[config.mk]
export PLATFORM = asap7
export DESIGN_NAME = dma_controller
export DESIGN_NICKNAME = d
export VERILOG_FILES = /design/src/rtl/dma_controller_pkg.sv /design/src/rtl/dma_ch_regs.sv /design/src/rtl/dma_controller.sv
export SDC_FILE = /design/constraint.sdc
export NUM_CORES = 1
export LEC_CHECK = 0
export BUFFER_PORTS_ARGS = -buffer_cell BUFx2_ASAP7_75t_R
export CAP_MARGIN = 25
export CORE_ASPECT_RATIO = 1.1
export CORE_MARGIN = 2.5
export CORE_UTILIZATION = 55
export CORNER = WC
export CTS_BUF_LIST = BUFx4_ASAP7_75t_R
export DETAILED_ROUTE_END_ITERATION = 8
export GPL_ROUTABILITY_DRIVEN = 0
export PLACE_DENSITY_LB_ADDON = 0.15
export SYNTH_ARGS = -nofsm -noshare
export SYNTH_HDL_FRONTEND = slang
export SYNTH_HIERARCHICAL = 1
export SYNTH_MINIMUM_KEEP_SIZE = 0
export SYNTH_SLANG_ARGS = --single-unit
export TNS_END_PERCENT = 10
[constraint.sdc]
# times in ps, capacitances in fF
create_clock -name HCLK -period 775 [get_ports HCLK]
set_clock_uncertainty 5 [all_clocks]
set_input_delay 193.75 -clock HCLK [delete_from_list [all_inputs] [get_ports HCLK]]
set_output_delay 193.75 -clock HCLK [all_outputs]
set_load 0.5 [all_outputs]
[src/rtl/dma_controller_pkg.sv]
// Shared definitions for the 4-channel AHB DMA controller: register map,
// CTRL field positions, AHB encodings, per-channel config and the master FSM states.
package dma_controller_pkg;

   localparam int NUM_CH = 4;

   localparam logic [3:0][7:0] CTRL_OFF = {8'h36, 8'h24, 8'h12, 8'h00};
   localparam logic [3:0][7:0] SRC_OFF  = {8'h40, 8'h28, 8'h16, 8'h04};
   localparam logic [3:0][7:0] DST_OFF  = {8'h44, 8'h32, 8'h20, 8'h08};

   localparam int CTRL_EN_BIT  = 0;
   localparam int CTRL_TGT_BIT = 4;
   localparam int CTRL_CNT_LSB = 8;
   localparam int CTRL_CNT_MSB = 11;

   localparam logic [1:0] HTRANS_IDLE   = 2'b00;
   localparam logic [1:0] HTRANS_NONSEQ = 2'b10;
   localparam logic [2:0] HSIZE_WORD    = 3'b010;
   localparam logic [1:0] HRESP_OKAY    = 2'b00;
   localparam logic [1:0] HRESP_ERROR   = 2'b01;

   typedef enum logic [2:0] {
      ST_IDLE,
      ST_RD_A,
      ST_RD_D,
      ST_WR_A,
      ST_WR_D,
      ST_ACK
   } dma_state_e;

   typedef struct packed {
      logic        en;
      logic        tgt;
      logic [3:0]  cnt;
      logic [31:0] src;
      logic [31:0] dst;
   } ch_cfg_t;

   // Lowest-numbered eligible channel wins.
   function automatic logic [1:0] prio_pick(input logic [3:0] elig);
      prio_pick = 2'd0;
      for (int i = NUM_CH - 1; i >= 0; i--) begin
         if (elig[i]) prio_pick = 2'(i);
      end
   endfunction

endpackage

[src/rtl/dma_ch_regs.sv]
// One DMA channel's CTRL/SRC/DST registers: software writes, post-transfer
// address/count update, error abort, and readback decode.
module dma_ch_regs
   import dma_controller_pkg::*;
#(
   parameter logic [7:0]  CTRL_ADDR = 8'h00,
   parameter logic [7:0]  SRC_ADDR  = 8'h04,
   parameter logic [7:0]  DST_ADDR  = 8'h08,
   parameter logic [31:0] ADDR_STEP = 32'd4
) (
   input  logic        hclk,
   input  logic        hreset_n,
   input  logic        wr_en,
   input  logic [7:0]  reg_addr,
   input  logic [31:0] wr_data,
   input  logic        hw_ack,
   input  logic        hw_err,
   output ch_cfg_t     cfg,
   output logic [31:0] rd_data
);

   always_ff @(posedge hclk or negedge hreset_n) begin
      if (!hreset_n) begin
         cfg <= '0;
      end else begin
         if (hw_ack) begin
            if (cfg.tgt) cfg.src <= cfg.src + ADDR_STEP;
            else         cfg.dst <= cfg.dst + ADDR_STEP;
            if (cfg.cnt != 4'd0) cfg.cnt <= cfg.cnt - 4'd1;
            if (cfg.cnt <= 4'd1) cfg.en  <= 1'b0;
         end
         if (hw_err) cfg.en <= 1'b0;
         // NOTE: nonblocking throughout; the software write comes last so it
         // overrides a hardware update to the same register in the same cycle.
         if (wr_en) begin
            case (reg_addr)
               CTRL_ADDR: begin
                  cfg.en  <= wr_data[CTRL_EN_BIT];
                  cfg.tgt <= wr_data[CTRL_TGT_BIT];
                  cfg.cnt <= wr_data[CTRL_CNT_MSB:CTRL_CNT_LSB];
               end
               SRC_ADDR: cfg.src <= wr_data;
               DST_ADDR: cfg.dst <= wr_data;
               default: ;
            endcase
         end
      end
   end

   always_comb begin
      // NOTE: default first so every path assigns rd_data and no latch is inferred.
      rd_data = '0;
      case (reg_addr)
         CTRL_ADDR: rd_data = {20'd0, cfg.cnt, 3'd0, cfg.tgt, 3'd0, cfg.en};
         SRC_ADDR:  rd_data = cfg.src;
         DST_ADDR:  rd_data = cfg.dst;
         default:   rd_data = '0;
      endcase
   end

endmodule

[src/rtl/dma_controller.sv]
// 4-channel AHB DMA controller: AHB-Lite slave register port, fixed-priority
// arbiter and a single-word read-then-write AHB master FSM.
module dma_controller
   import dma_controller_pkg::*;
#(
   parameter int unsigned ADDR_STEP = 4
) (
   input  logic        HCLK,
   input  logic        HRESETn,
   input  logic        HSEL_SLV,
   input  logic        HREADYIN_SLV,
   input  logic [1:0]  HTRANS_SLV,
   input  logic [2:0]  HSIZE_SLV,
   input  logic        HWRITE_SLV,
   input  logic [31:0] HADDR_SLV,
   input  logic [31:0] HWDATA_SLV,
   output logic        HREADYOUT_SLV,
   output logic [1:0]  HRESP_SLV,
   output logic [31:0] HRDATA_SLV,
   output logic        HSEL,
   output logic [1:0]  HTRANS,
   output logic [2:0]  HSIZE,
   output logic        HWRITE,
   output logic [31:0] HADDR,
   output logic [31:0] HWDATA,
   input  logic        HREADY_IN,
   input  logic [1:0]  HRESP,
   input  logic [31:0] HRDATA,
   input  logic        req_0,
   input  logic        req_1,
   input  logic        req_2,
   input  logic        req_3,
   output logic        ack_0,
   output logic        ack_1,
   output logic        ack_2,
   output logic        ack_3
);

   logic        slv_wr_ph, slv_rd_ph;
   logic [7:0]  slv_addr;
   ch_cfg_t     cfg     [NUM_CH];
   logic [31:0] ch_rdata[NUM_CH];
   logic [3:0]  req, elig, hw_ack, hw_err, ack_q;
   logic [1:0]  pick, cur_ch;
   logic [31:0] cur_dst, rd_word;
   logic        bus_err;
   dma_state_e  state;

   logic unused_bits;
   assign unused_bits = ^{HSIZE_SLV, HADDR_SLV[31:8]};

   assign HREADYOUT_SLV = 1'b1;
   assign HRESP_SLV     = HRESP_OKAY;
   assign HSIZE         = HSIZE_WORD;
   assign req           = {req_3, req_2, req_1, req_0};
   assign {ack_3, ack_2, ack_1, ack_0} = ack_q;

   always_ff @(posedge HCLK or negedge HRESETn) begin
      if (!HRESETn) begin
         slv_wr_ph <= 1'b0;
         slv_rd_ph <= 1'b0;
         slv_addr  <= '0;
      end else if (HREADYIN_SLV) begin
         slv_wr_ph <= HSEL_SLV & HTRANS_SLV[1] &  HWRITE_SLV;
         slv_rd_ph <= HSEL_SLV & HTRANS_SLV[1] & ~HWRITE_SLV;
         slv_addr  <= HADDR_SLV[7:0];
      end
   end

   for (genvar i = 0; i < NUM_CH; i++) begin : g_ch
      dma_ch_regs #(
         .CTRL_ADDR (CTRL_OFF[i]),
         .SRC_ADDR  (SRC_OFF[i]),
         .DST_ADDR  (DST_OFF[i]),
         .ADDR_STEP (32'(ADDR_STEP))
      ) u_regs (
         .hclk     (HCLK),
         .hreset_n (HRESETn),
         .wr_en    (slv_wr_ph),
         .reg_addr (slv_addr),
         .wr_data  (HWDATA_SLV),
         .hw_ack   (hw_ack[i]),
         .hw_err   (hw_err[i]),
         .cfg      (cfg[i]),
         .rd_data  (ch_rdata[i])
      );
   end

   always_comb begin
      HRDATA_SLV = '0;
      elig       = '0;
      for (int i = 0; i < NUM_CH; i++) begin
         if (slv_rd_ph) HRDATA_SLV = HRDATA_SLV | ch_rdata[i];
         elig[i] = cfg[i].en & (cfg[i].cnt != 4'd0) & req[i];
      end
   end

   assign pick    = prio_pick(elig);
   assign bus_err = ((state == ST_RD_D) || (state == ST_WR_D)) && (HRESP == HRESP_ERROR);

   always_comb begin
      hw_ack = '0;
      hw_err = '0;
      if (state == ST_ACK) hw_ack[cur_ch] = 1'b1;
      if (bus_err)         hw_err[cur_ch] = 1'b1;
   end

   // Destination is captured with the source at grant so mid-transfer register writes cannot disturb it.
   always_ff @(posedge HCLK or negedge HRESETn) begin
      if (!HRESETn) begin
         state   <= ST_IDLE;
         cur_ch  <= '0;
         cur_dst <= '0;
         rd_word <= '0;
         HSEL    <= 1'b0;
         HTRANS  <= HTRANS_IDLE;
         HWRITE  <= 1'b0;
         HADDR   <= '0;
         HWDATA  <= '0;
         ack_q   <= '0;
      end else begin
         case (state)
            ST_IDLE: if (|elig) begin
               cur_ch  <= pick;
               cur_dst <= cfg[pick].dst;
               HADDR   <= cfg[pick].src;
               HTRANS  <= HTRANS_NONSEQ;
               HWRITE  <= 1'b0;
               HSEL    <= 1'b1;
               state   <= ST_RD_A;
            end
            ST_RD_A: begin
               HTRANS <= HTRANS_IDLE;
               state  <= ST_RD_D;
            end
            ST_RD_D: if (bus_err) begin
               HSEL  <= 1'b0;
               state <= ST_IDLE;
            end else if (HREADY_IN) begin
               rd_word <= HRDATA;
               HADDR   <= cur_dst;
               HWRITE  <= 1'b1;
               HTRANS  <= HTRANS_NONSEQ;
               state   <= ST_WR_A;
            end
            ST_WR_A: begin
               HTRANS <= HTRANS_IDLE;
               HWDATA <= rd_word;
               state  <= ST_WR_D;
            end
            ST_WR_D: if (bus_err) begin
               HSEL   <= 1'b0;
               HWRITE <= 1'b0;
               state  <= ST_IDLE;
            end else if (HREADY_IN) begin
               HSEL   <= 1'b0;
               HWRITE <= 1'b0;
               ack_q  <= 4'b0001 << cur_ch;
               state  <= ST_ACK;
            end
            ST_ACK: begin
               ack_q <= '0;
               state <= ST_IDLE;
            end
            default: state <= ST_IDLE;
         endcase
      end
   end

endmodule

==> results.txt, run 1 <==
The flow ran to the end, but the final reports show violations. The checks that failed: setup timing. Number of global-route vias before repair: 29.5k.

The detail route stage leaves a number of antenna-violating nets equal to 0. The die is 34.5 um tall. In this run the core area contains 108 standard-cell rows.

TritonCTS built the clock tree. The largest net degree at the start of global routing was 68. For this run, the leading register cell type out of synthesis is DFFASRHQNx1_ASAP7_75t_R.

The summed area of non-filler cells in the final layout is 481 um2, and the upper clock frequency limit is 1.15 GHz. Of the total power, registers draw 37.1%. Clock-pin slew was measured on the worst setup and hold paths at 29 ps.

The run gives 79 as the TritonCTS buffer count. The synthesized design contains 430 register bits. Most prevalent standard cell on the critical path: OR4x1_ASAP7_75t_R. The kind of cell with the highest combined delay along the critical path is simple AND/OR/NAND/NOR gates. In this run, distinct cell masters in the synthesized netlist total 49. In the synthesized netlist the async set-or-reset flop fraction comes to 100%.

The first detailed-routing pass ran for 5 iterations. The count of inserted antenna diode cells is 0. The worst setup path is captured at an output port. Sequential cells were found to cover 37.4% of the synthesized design area. The tools report the smallest setup slack after layout as -97.9 ps. STA classifies the critical path startpoint as a flip-flop. The count of buffers added on input and output ports is 187.

Synthesis handed over a netlist of 3286 instances. The max-cap check violation count was 0; the sum of net half-perimeters after detailed placement was 9470 um. After detailed routing, the average wire length per cell comes to 3.00 um.

The net count reported at finish is 3975, and the sum of overflow across all layers after global routing is 0. Setup repair after global routing could not meet its margin everywhere. The library cell used most frequently in the layout, excluding fill and tap cells, is INVx1_ASAP7_75t_R. Highest net fanout along the worst path: 7.

The sequential cells in the finished layout cover a total of 163 um2. The run gives 884 as the count of routing violations after the opening detailed-route iteration. For the number of hold buffers added after CTS, the log shows 0.

Setup violations remaining at the end of the flow were counted as 32. The final count of hold timing violations was 0; the horizontal die dimension was 31.9 um. Leaving out fill and tap cells, the most frequent cells in the layout are INVx1_ASAP7_75t_R, TIEHIx1_ASAP7_75t_R, DFFASRHQNx1_ASAP7_75t_R, AO21x1_ASAP7_75t_R, BUFx2_ASAP7_75t_R. The switching power of the nets is 662 uW. The worst setup path is of the flip-flop to output port kind. Final total power: 1.75 mW. The number of buffers and inverters on the critical path is 3. For the final routed DRC violation total, the log shows 0. Required time of the critical path: 576 ps.

The tools report the static power due to leakage as 5360 nW. For the smallest hold slack, the log shows 32.6 ps. The tools report the startpoint of the worst-slack reg-to-reg timing path as state[2]. In the post-synthesis netlist, the biggest area contributors are DFFASRHQNx1_ASAP7_75t_R, AO21x1_ASAP7_75t_R, INVx1_ASAP7_75t_R.

At the pin with the least slew margin, the transition time is 278 ps. The run gives 3210 uV as the worst voltage drop across the vdd grid. Each instance of the synthesized netlist takes up on average 0.133 um2. The internal portion of the total power is 1.08 mW. Minimum clock period after layout: 873 ps. The largest incremental delay on the critical path works out to 92 ps. Mean number of vias per cell: 8.39. Count of synthesis-stage warnings from yosys: 36. The fraction of the cycle the final worst path needs works out to 113%. For this design the top-level I/O count stands at 223. Summing all multi-input logic gate instances after layout gives 233 um2. The switching fraction of total power is 37.9%.

The tools report the data arrival time of the critical path as 674 ps. Once the floorplan was initialized, standard cells occupied 55.9% of the core. The run gives 4028 as the cell total after placement. Dividing total power by cell area gives a power density of 3630 nW/um2. The most critical setup path has its startpoint at slv_addr[0]. Summed over all layers, the routed wires come to 12500 um.

Clock tree synthesis selected as its root buffer the cell BUFx4_ASAP7_75t_R. In this run the deepest clock path goes through 3 buffers. Clock power share: 22.5%.

Of the cells placed in the final design, the portion with a size suffix greater than 1 is 27.1%. The H-tree was split into 3 levels. After filler insertion, the fill cell instance count of the layout stands at 4545.

In this run the tightest slew margin relative to its limit is 13.2%. Summing every instance area after synthesis gives 436 um2. Summing all placed instances gives a cell area of 466 um2. The floorplan step defined a die boundary enclosing 1100 um2.

The worst hold-check path type was input port to asynchronous set/reset pin. Relative to the synthesized area, the layout overhead comes to 10.3%. The cell taking the most area after synthesis was DFFASRHQNx1_ASAP7_75t_R. The first-pass GRT wire length was 17900 um.

Global-route usage over all layers: 13.1%. The core area is 781 um2. The standard cell with the maximum stage delay on the critical path is DFFASRHQNx1_ASAP7_75t_R. Combinational logic is responsible for 40.4% of the overall power. Clock tree synthesis found a total of 430 sinks. The signal on the critical path passes through INVx2 -> OR4x1 -> OR2x2 -> OR3x2 -> BUFx12f -> OAI22x1 -> OR4x1 -> AND2x2 -> BUFx2.

After synthesis, the largest area contributor takes up 37.4% of total cell area. The tools report the via count as 35.0k. The logs give 4177 for the non-filler instance count after layout and 0 for the max-slew violation count. The later pin in the worst-skew pair is clocked with a latency of 163 ps.
power by group through the flow:
stage               Clock, mW  Sequential [mW]  Combinational [mW]
floorplan                   0            0.636               0.572
finish                  0.393            0.648               0.705
CTS                     0.394            0.648               0.701
detailed placement          0            0.656               0.697
global route            0.415            0.656               0.740
global placement            0            0.655               0.691
state kept, by name (all words and copies together), names as in the netlist, 2 cells and up:
signal	flops
g_ch.u_regs/cfg	280
HADDR	32
HWDATA	32
cur_dst	32
rd_word	32
slv_addr	8
ack_q	4
state	3
cur_ch	2
Yosys cell counts (2+ instances only):
master                   number
AO32x1_ASAP7_75t_R           33
AO222x2_ASAP7_75t_R          33
OR5x1_ASAP7_75t_R            67
AO22x2_ASAP7_75t_R            3
OAI22x1_ASAP7_75t_R         136
NOR2x1_ASAP7_75t_R           78
BUFx6f_ASAP7_75t_R           11
AOI211x1_ASAP7_75t_R         35
AND4x1_ASAP7_75t_R           29
AOI221x1_ASAP7_75t_R          2
OR4x1_ASAP7_75t_R           174
OA211x2_ASAP7_75t_R          15
INVx1_ASAP7_75t_R           476
AO21x1_ASAP7_75t_R          303
OA21x2_ASAP7_75t_R          119
AND3x1_ASAP7_75t_R          158
XNOR2x2_ASAP7_75t_R          90
NAND2x1_ASAP7_75t_R         126
BUFx4f_ASAP7_75t_R            3
OA222x2_ASAP7_75t_R           8
OAI21x1_ASAP7_75t_R          68
AOI21x1_ASAP7_75t_R           2
AO21x2_ASAP7_75t_R            6
AO221x1_ASAP7_75t_R          32
AND5x1_ASAP7_75t_R            6
OR4x2_ASAP7_75t_R            15
AO31x2_ASAP7_75t_R            9
XOR2x2_ASAP7_75t_R            2
OR2x2_ASAP7_75t_R            54
OR3x1_ASAP7_75t_R           161
NAND3x1_ASAP7_75t_R           3
OA22x2_ASAP7_75t_R           28
NOR3x1_ASAP7_75t_R            4
OR5x2_ASAP7_75t_R            10
DFFASRHQNx1_ASAP7_75t_R     430
XNOR2x1_ASAP7_75t_R          81
AND2x2_ASAP7_75t_R          216
BUFx3_ASAP7_75t_R            33
AOI22x1_ASAP7_75t_R           2
TIEHIx1_ASAP7_75t_R           5
BUFx2_ASAP7_75t_R           193
AO22x1_ASAP7_75t_R           20
repair_timing:
action / in CTS / in global routing
gates cloned: 1 / 4
resized for setup: 23 / 23
setup buffers: 14 / 5
pin swaps: 12 / 13
setup endpoints to repair: 32 / 32
worst paths after layout:
path	to	slack (ps)	cells past startpoint
worst max-delay path	HRDATA_SLV[18]	-98	9
worst min-delay path	rd_word[7]	33	1
worst max register to register	g_ch[0].u_regs/cfg[48]	71	9
worst min register to register	HADDR[4]	77	1
max in group asynchronous	g_ch[0].u_regs/cfg[47]	488	2
min in group HCLK	rd_word[19]	58	2
cells by family (layout without fill, tap and decap cells):
| logic type | Yosys count | in the layout | share of synthesized area (%) |
|---|---|---|---|
| and+or+nand+nor | 1105 | 1105 | 23.7 |
| other | 6 | 437 | 0.0602 |
| AOI/OAI and AO/OA | 854 | 854 | 23.1 |
| buffers and inverters | 718 | 907 | 9.18 |
| DFF | 430 | 430 | 37.4 |
| xor gates and xnor gates | 173 | 173 | 6.63 |
final cells by class:
cell class | count | share of cell area [%]
Tap cell | 271 | 1.64
Inverter | 477 | 4.37
Tie cell | 437 | 3.97
Multi-Input combinational cell | 2132 | 48.4
Clock buffer | 108 | 2.29
Clock inverter | 17 | 0.224
Sequential cell | 430 | 33.9
Timing Repair Buffer | 305 | 5.21
through the flow:
| step | setup TNS [ps] | worst slack, ps | utilization [%] |
|---|---|---|---|
| 6_report | -2836 | -97.9 | 61.6 |
| 5_1_grt | -3490 | -116 | 61.6 |
| 4_1_cts | -2646 | -96.6 | 61.4 |
| 3_5_place_dp | 0 | 36.4 | 59.7 |
| 3_3_place_gp | 0 | 38.0 | 59.7 |
| 2_1_floorplan | 0 | 45.6 | - |
per-layer routing:
layer / GRT usage (%) / share of wire, % / routed length [um]
M5: 2.53 / 2.5 / 317
M6: 0 / 0 / 0
M4: 5.55 / 18 / 2210
M7: 0 / 0 / 0
M2: 31.1 / 33 / 4180
M3: 24.9 / 46 / 5820
Power figures use the tool's default switching activity.
==> inputs of run 2 (changes only) <==
GPL_TIMING_DRIVEN = 0   (was unset)
==> results.txt, run 2 (synthesized netlist as in run 1, its figures left out) <==
The initial cell density of the core was 55.9%. The path class of the tightest hold or removal check is input port to asynchronous set/reset pin. Input and output buffers added on the ports amount to 187. Global routing finished with a remaining overflow of 0. In this run switching power makes up 38.2% of total power.

After detailed placement, the design holds a cell count of 4182. The flow ran to the end, but the final reports show violations. The switching power of the nets is 697 uW.

The fraction of the cycle the final worst path needs is 112%, and the deepest clock path buffer count is 3. The total length of routed M3 wires is 6780 um. In this run the static leakage power is 5780 nW. Clock power share: 23.2%. The critical path is of the flip-flop to output port type. Walking the worst path, the cells encountered are INVx2 -> BUFx2 -> OR2x2 -> OR2x2 -> OR3x1 -> BUFx6f -> BUFx6f -> OAI22x1 -> OR4x1 -> AND2x2 -> BUFx2.

Number of cell rows: 108. Summing all non-filler instances in the final layout gives an area of 499 um2. The vertical extent of the die is 34.5 um, and the share of post-route cells with drive strength above 1 is 30.4%. Dividing the detail-routed via count by the number of cells gives 8.24. The final reports fail on setup timing.

The flip-flop count of the largest register, all copies and words added came out at 280. For the smallest hold slack, the log shows 28.0 ps. The first global-routing pass estimated 19200 um of wire. The H-tree generated during clock tree synthesis spans 3 levels.

Largest incremental delay on the critical path: 94 ps. STA classifies the critical path endpoint as an output port. The wire-length estimate of the detail-placed layout is 11100 um. Register name with the most flops: g_ch.u_regs/cfg. I/O pin total: 223. The most common cell after layout, fill and taps aside is INVx1_ASAP7_75t_R.

The global-route usage over all layers came out at 14.4%. Of the total power, registers draw 35.2%. Wires add up to 13700 um. At the worst endpoint, the arrival time is 669 ps. The tools report the final count of negative-setup-slack endpoints as 32. For this run, the top clock speed supported by timing is 1.15 GHz. Cell internal power was estimated by the tool at 1.12 mW.

Clock-pin slew was measured on the worst setup and hold paths at 27 ps. For this run, the detailed router's first-pass iteration total came to 5. For this design the ratio of total power to cell area is 3660 nW/um2. The number of hold buffers added after CTS is 0, and the detail-routed net length per standard cell is 3.14 um.

The TritonCTS buffer count was 79; the required time of the critical path was 576 ps. The logs give 0 for the count of inserted antenna diode cells and 0 for the max-slew violation count. The minimum clock period after layout works out to 868 ps.

Compared with the post-synthesis result, the final layout area differs by 14.4%. After floorplanning, the core was sized to cover 781 um2. Standard cell with the maximum stage delay on the critical path: DFFASRHQNx1_ASAP7_75t_R. Across the run, the number of max-cap violations was 0. The worst voltage drop across the vdd grid was 2800 uV; the worst-margin pin slew was 290 ps. After the first detailed-routing iteration, the DRC count stood at 954. Net count reported at finish: 4148. In this run the worst path has a maximum fanout of 9. In the layout the commonest cells are INVx1_ASAP7_75t_R, TIEHIx1_ASAP7_75t_R, DFFASRHQNx1_ASAP7_75t_R, BUFx2_ASAP7_75t_R, AO21x1_ASAP7_75t_R. CTS sink count: 430. The logs give 30.9k for the number of global-route vias before repair and 36.0k for the via count. Entering global routing, the biggest net connects 69 pins. Headroom to the max-slew limit came out at 9.48%.

The final count of hold timing violations was 0. TritonCTS built the clock tree. For this block, wires on M2 add up to 4190 um. The die is 31.9 um wide. The die covers 1100 um2. The smallest setup slack after layout was -93.0 ps; the remaining antenna violation count was 0. The run gives 480 um2 as the post-detailed-placement cell area. The run gives 166 ps as the clock insertion delay at the later pin of the skew report. The tree is rooted in a BUFx4_ASAP7_75t_R.

In the routed design, unresolved DRC markers number 0. Prior to clock tree synthesis, the placed netlist has a worst setup slack of -93.6 ps. The routed length on M4 was 2140 um.

Setup repair after global routing could not meet its margin everywhere. The worst setup path is launched from a flip-flop. The non-filler instance count after layout is 4366. The share of total power in combinational logic was 41.6%.
[run 2: what timing repair did]
action | CTS | global route
gates resized for setup | 98 | 10
setup buffers | 42 | 0
cloned | 1 | 0
endpoints found under the setup margin | 32 | 32
pin swaps | 25 | 6
[run 2: worst paths after layout]
check | start | to | slack (ps) | cells past startpoint
setup / recovery | slv_addr[5] | HRDATA_SLV[19] | -93 | 11
hold / removal | HRESETn | HWDATA[10] | 28 | 1
setup reg to reg | state[0] | g_ch[1].u_regs/cfg[62] | 21 | 10
hold reg to reg | HSEL | HSEL | 77 | 1
max in group asynchronous | HRESETn | g_ch[2].u_regs/cfg[68] | 409 | 5
min in group HCLK | HRDATA[25] | rd_word[25] | 54 | 2
[run 2: metal layers]
metal  vias to the layer above  part of all wire, %  track usage (%)
M3                        3425                   49             30.3
M6                           2                0.036          0.00558
M1                       12500                    -                -
M2                       19600                   31             30.7
M4                         410                   16             4.84
M7                           -                0.022           0.0353
M5                           6                  4.4             4.15
[run 2: power by group through the flow]
stage,clock network (mW),registers (mW),logic [mW]
floorplan,0,0.636,0.572
global placement,0,0.654,0.737
CTS,0.422,0.642,0.756
detailed placement,0,0.651,0.748
global route,0.443,0.650,0.794
finish,0.424,0.643,0.760
[run 2: critical path, delay by kind of cell (launching register included)]
kind,cells,cell delay [ps]
AOI/OAI and AO/OA,1,25
buffers and inverters,5,171
DFF,1,94
and+or+nand+nor,5,210
[run 2: metrics by stage]
step                power [mW]  TNS [ps]  utilization, %
floorplan                 1.21         0               -
global placement          1.39   -354194            61.0
detailed placement        1.40     -2000            61.4
CTS                       1.82     -2827            63.9
global route              1.89     -3580            63.9
finish                    1.83     -2768            63.9
[run 2: area by class of cell]
cell class | instances | area [um2]
clock buffer | 121 | 12.3
multi-input combinational | 2132 | 233
fill | 4522 | 282
tap | 271 | 7.90
clock inverter | 20 | 1.22
timing repair buffer | 237 | 20.2
inverter | 477 | 21.1
sequential | 430 | 163
buffer | 241 | 21.3
tie | 437 | 19.1
==> inputs of run 3 (changes only) <==
CTS_BUF_LIST = BUFx4_ASAP7_75t_R BUFx8_ASAP7_75t_R BUFx16f_ASAP7_75t_R   (was BUFx4_ASAP7_75t_R)
==> results.txt, run 3 (synthesized netlist as in run 1, its figures left out) <==
The min-delay analysis places its worst path in the category input port to asynchronous set/reset pin. Max-cap violations in this run came to 0. The initial utilization of the core area, before any placement, comes to 55.9%. The logs give 5770 nW for the static power due to leakage and 0 for the count of inserted antenna diode cells. The run gives 781 um2 as the core area.

The areal power density over the cells is 3620 nW/um2. The total length of routed M3 wires came out at 6770 um. The switching power of the nets came out at 697 uW.

The tightest hold path in the finished design has a slack of 47.2 ps. Net switching is 38.7% of the power. The layout-stage area growth over the synthesis result came out at 13.8%. Sequential cells burn 35.8% of the power. After global routing the overflow that remains totals 0.

The vertical extent of the die was 34.5 um; the number of detailed-route iterations in the first pass was 6. Dividing the detail-routed wire length by the instance count gives 3.17 um. Cell total after placement: 4182. Required time of the critical path: 576 ps.

The final count of hold timing violations is 0, and the fraction of the cycle the final worst path needs is 110%. The worst setup path is captured at an output port. Setup repair after global routing could not meet its margin everywhere. After layout, the minimum clock period comes to 852 ps. Summing all multi-input logic gate instances after layout gives 233 um2. 223 I/O pins were placed. TritonCTS built the clock tree.

Detailed placement ended at an HPWL of 11100 um. The number of filler instances in the final layout is 4454, and the remaining antenna violation count is 0. Data arrives at the worst endpoint at 653 ps. Quantity of I/O buffers inserted on ports: 187. The final layout contains routed wiring with a total length of 13600 um. The tools report the number of global-route vias before repair as 30.3k. The clock power share came out at 22.0%. The tools report the via count as 35.5k.

The library cells used most frequently in the layout, excluding fill and tap cells, are INVx1_ASAP7_75t_R, TIEHIx1_ASAP7_75t_R, DFFASRHQNx1_ASAP7_75t_R, BUFx2_ASAP7_75t_R, AO21x1_ASAP7_75t_R. The share of post-route cells with drive strength above 1 came out at 28.7%. The tools report the floorplan die area as 1100 um2.

At the pin with the least slew margin, the transition time is 289 ps. The die is 31.9 um wide. The topmost layer with routed signal wires was M7. The checks that failed: setup timing.

Mean number of vias per cell: 8.32. Traced cell by cell, the critical path runs through INVx3 -> OR4x1 -> OR2x2 -> OR3x1 -> BUFx6f -> BUFx4f -> OAI22x1 -> OR4x1 -> AND2x2 -> BUFx2. The placed instances occupy a cell area of 480 um2. Timing would allow up to 1.17 GHz. For the utilization after layout, the log shows 63.6%.

The depth of the CTS H-tree is 1. VDD sags by at most 3320 uV. The register name with the most flops is g_ch.u_regs/cfg. Setup violations remaining at the end of the flow were counted as 32.

Clock-pin slew was measured on the worst setup and hold paths at 27 ps. The count of routing violations after the opening detailed-route iteration was 1010. The critical path is of the flip-flop to output port type. The register with the most flip-flops in the layout has 280 of them.

Wire segments on M4 add up to 2010 um in the final route. The internal power came out at 1.10 mW. In this run the worst path has a maximum fanout of 9.

Buffers inserted during clock tree synthesis total 26. The final routed DRC violation total was 0; the global-route usage over all layers was 14.1%. Clock tree synthesis selected as its root buffer the cell BUFx8_ASAP7_75t_R. No sink is reached through more buffers than the 3 on the longest clock path. For the max-slew violation count, the log shows 0. Excluding fillers, the count of instances in the completed layout stands at 4271.

The detailed router put a total of 4240 um of wire on M2. The worst-case headroom to the max-slew limit was 9.54%; the sequential cell area in the final layout was 163 um2. The tree built by TritonCTS fans out to 430 sinks. The flow ran to the end, but the final reports show violations. The run gives 108 as the number of cell rows. For this design, the slowest cell found on the critical path is DFFASRHQNx1_ASAP7_75t_R. The first global-routing pass estimated 19000 um of wire. The most numerous cell type found on the critical path is OR4x1_ASAP7_75t_R.

Clock latency on the worst-skew pair, taken at its later pin, is 145 ps. The run gives 0 as the number of hold buffers added after CTS. The final layout contains 4093 nets. The logs give 42.2% for the share of total power in combinational logic and 1.80 mW for the final total power.

The library cell used most frequently in the layout, excluding fill and tap cells, is INVx1_ASAP7_75t_R. The largest incremental delay on the critical path works out to 95 ps. The critical path launch point type was a flip-flop. Entering global routing, the biggest net connects 69 pins. The summed area of non-filler cells in the final layout is 496 um2.

The run gives -77.2 ps as the smallest setup slack after layout.
## run 3: critical path: cells and delay by family (launching register included)
kind                   cells  cell delay (ps)
DFF                        1               95
and+or+nand+nor            5              244
buffers and inverters      4              129
AOI/OAI and AO/OA          1               34
## run 3: worst paths after layout
check,to,cells after the start,from,slack (ps)
max reg2reg,g_ch[1].u_regs/cfg[23],10,state[0],15
max,HRDATA_SLV[18],10,slv_addr[7],-77
min,HWDATA[7],1,HRESETn,47
max in group asynchronous,g_ch[2].u_regs/cfg[1],5,HRESETn,394
min in group HCLK,rd_word[25],2,HRDATA[25],74
min reg2reg,HADDR[12],1,HADDR[12],77
## run 3: through the flow
step                      TNS [ps]  setup WS, ps
final                        -2241         -77.2
after global routing         -2853         -97.2
after CTS                    -2224         -75.4
after detailed placement     -2000         -93.6
after global placement     -354194          -874
after floorplan                  0          45.6
## run 3: what timing repair did
action / 4_1_cts / 5_1_grt
endpoints found under the setup margin: 32 / 32
resized for setup: 95 / 6
setup buffers: 40 / 0
gates cloned: 1 / 0
pin swaps: 24 / 5
## run 3: cell type report
type | count | area share, %
Clock inverter | 20 | 0.567
Multi-Input combinational cell | 2132 | 46.9
Clock buffer | 28 | 1.69
Inverter | 477 | 4.25
Tie cell | 437 | 3.85
Sequential cell | 430 | 32.8
Buffer | 241 | 4.25
Tap cell | 271 | 1.59
Timing Repair Buffer | 235 | 4.02
## run 3: power by group through the flow
stage	Combinational, mW	Sequential (mW)	Clock [mW]
finish	0.759	0.644	0.396
global route	0.793	0.650	0.412
CTS	0.755	0.643	0.395
detailed placement	0.748	0.651	0
global placement	0.737	0.654	0
floorplan	0.572	0.636	0
## run 3: metal layers
layer,track usage (%),vias up
M1,-,12400
M2,30.8,19600
M3,30.3,3267
M4,4.18,307
M5,3.35,10
M6,0.00558,2
M7,0.0353,-
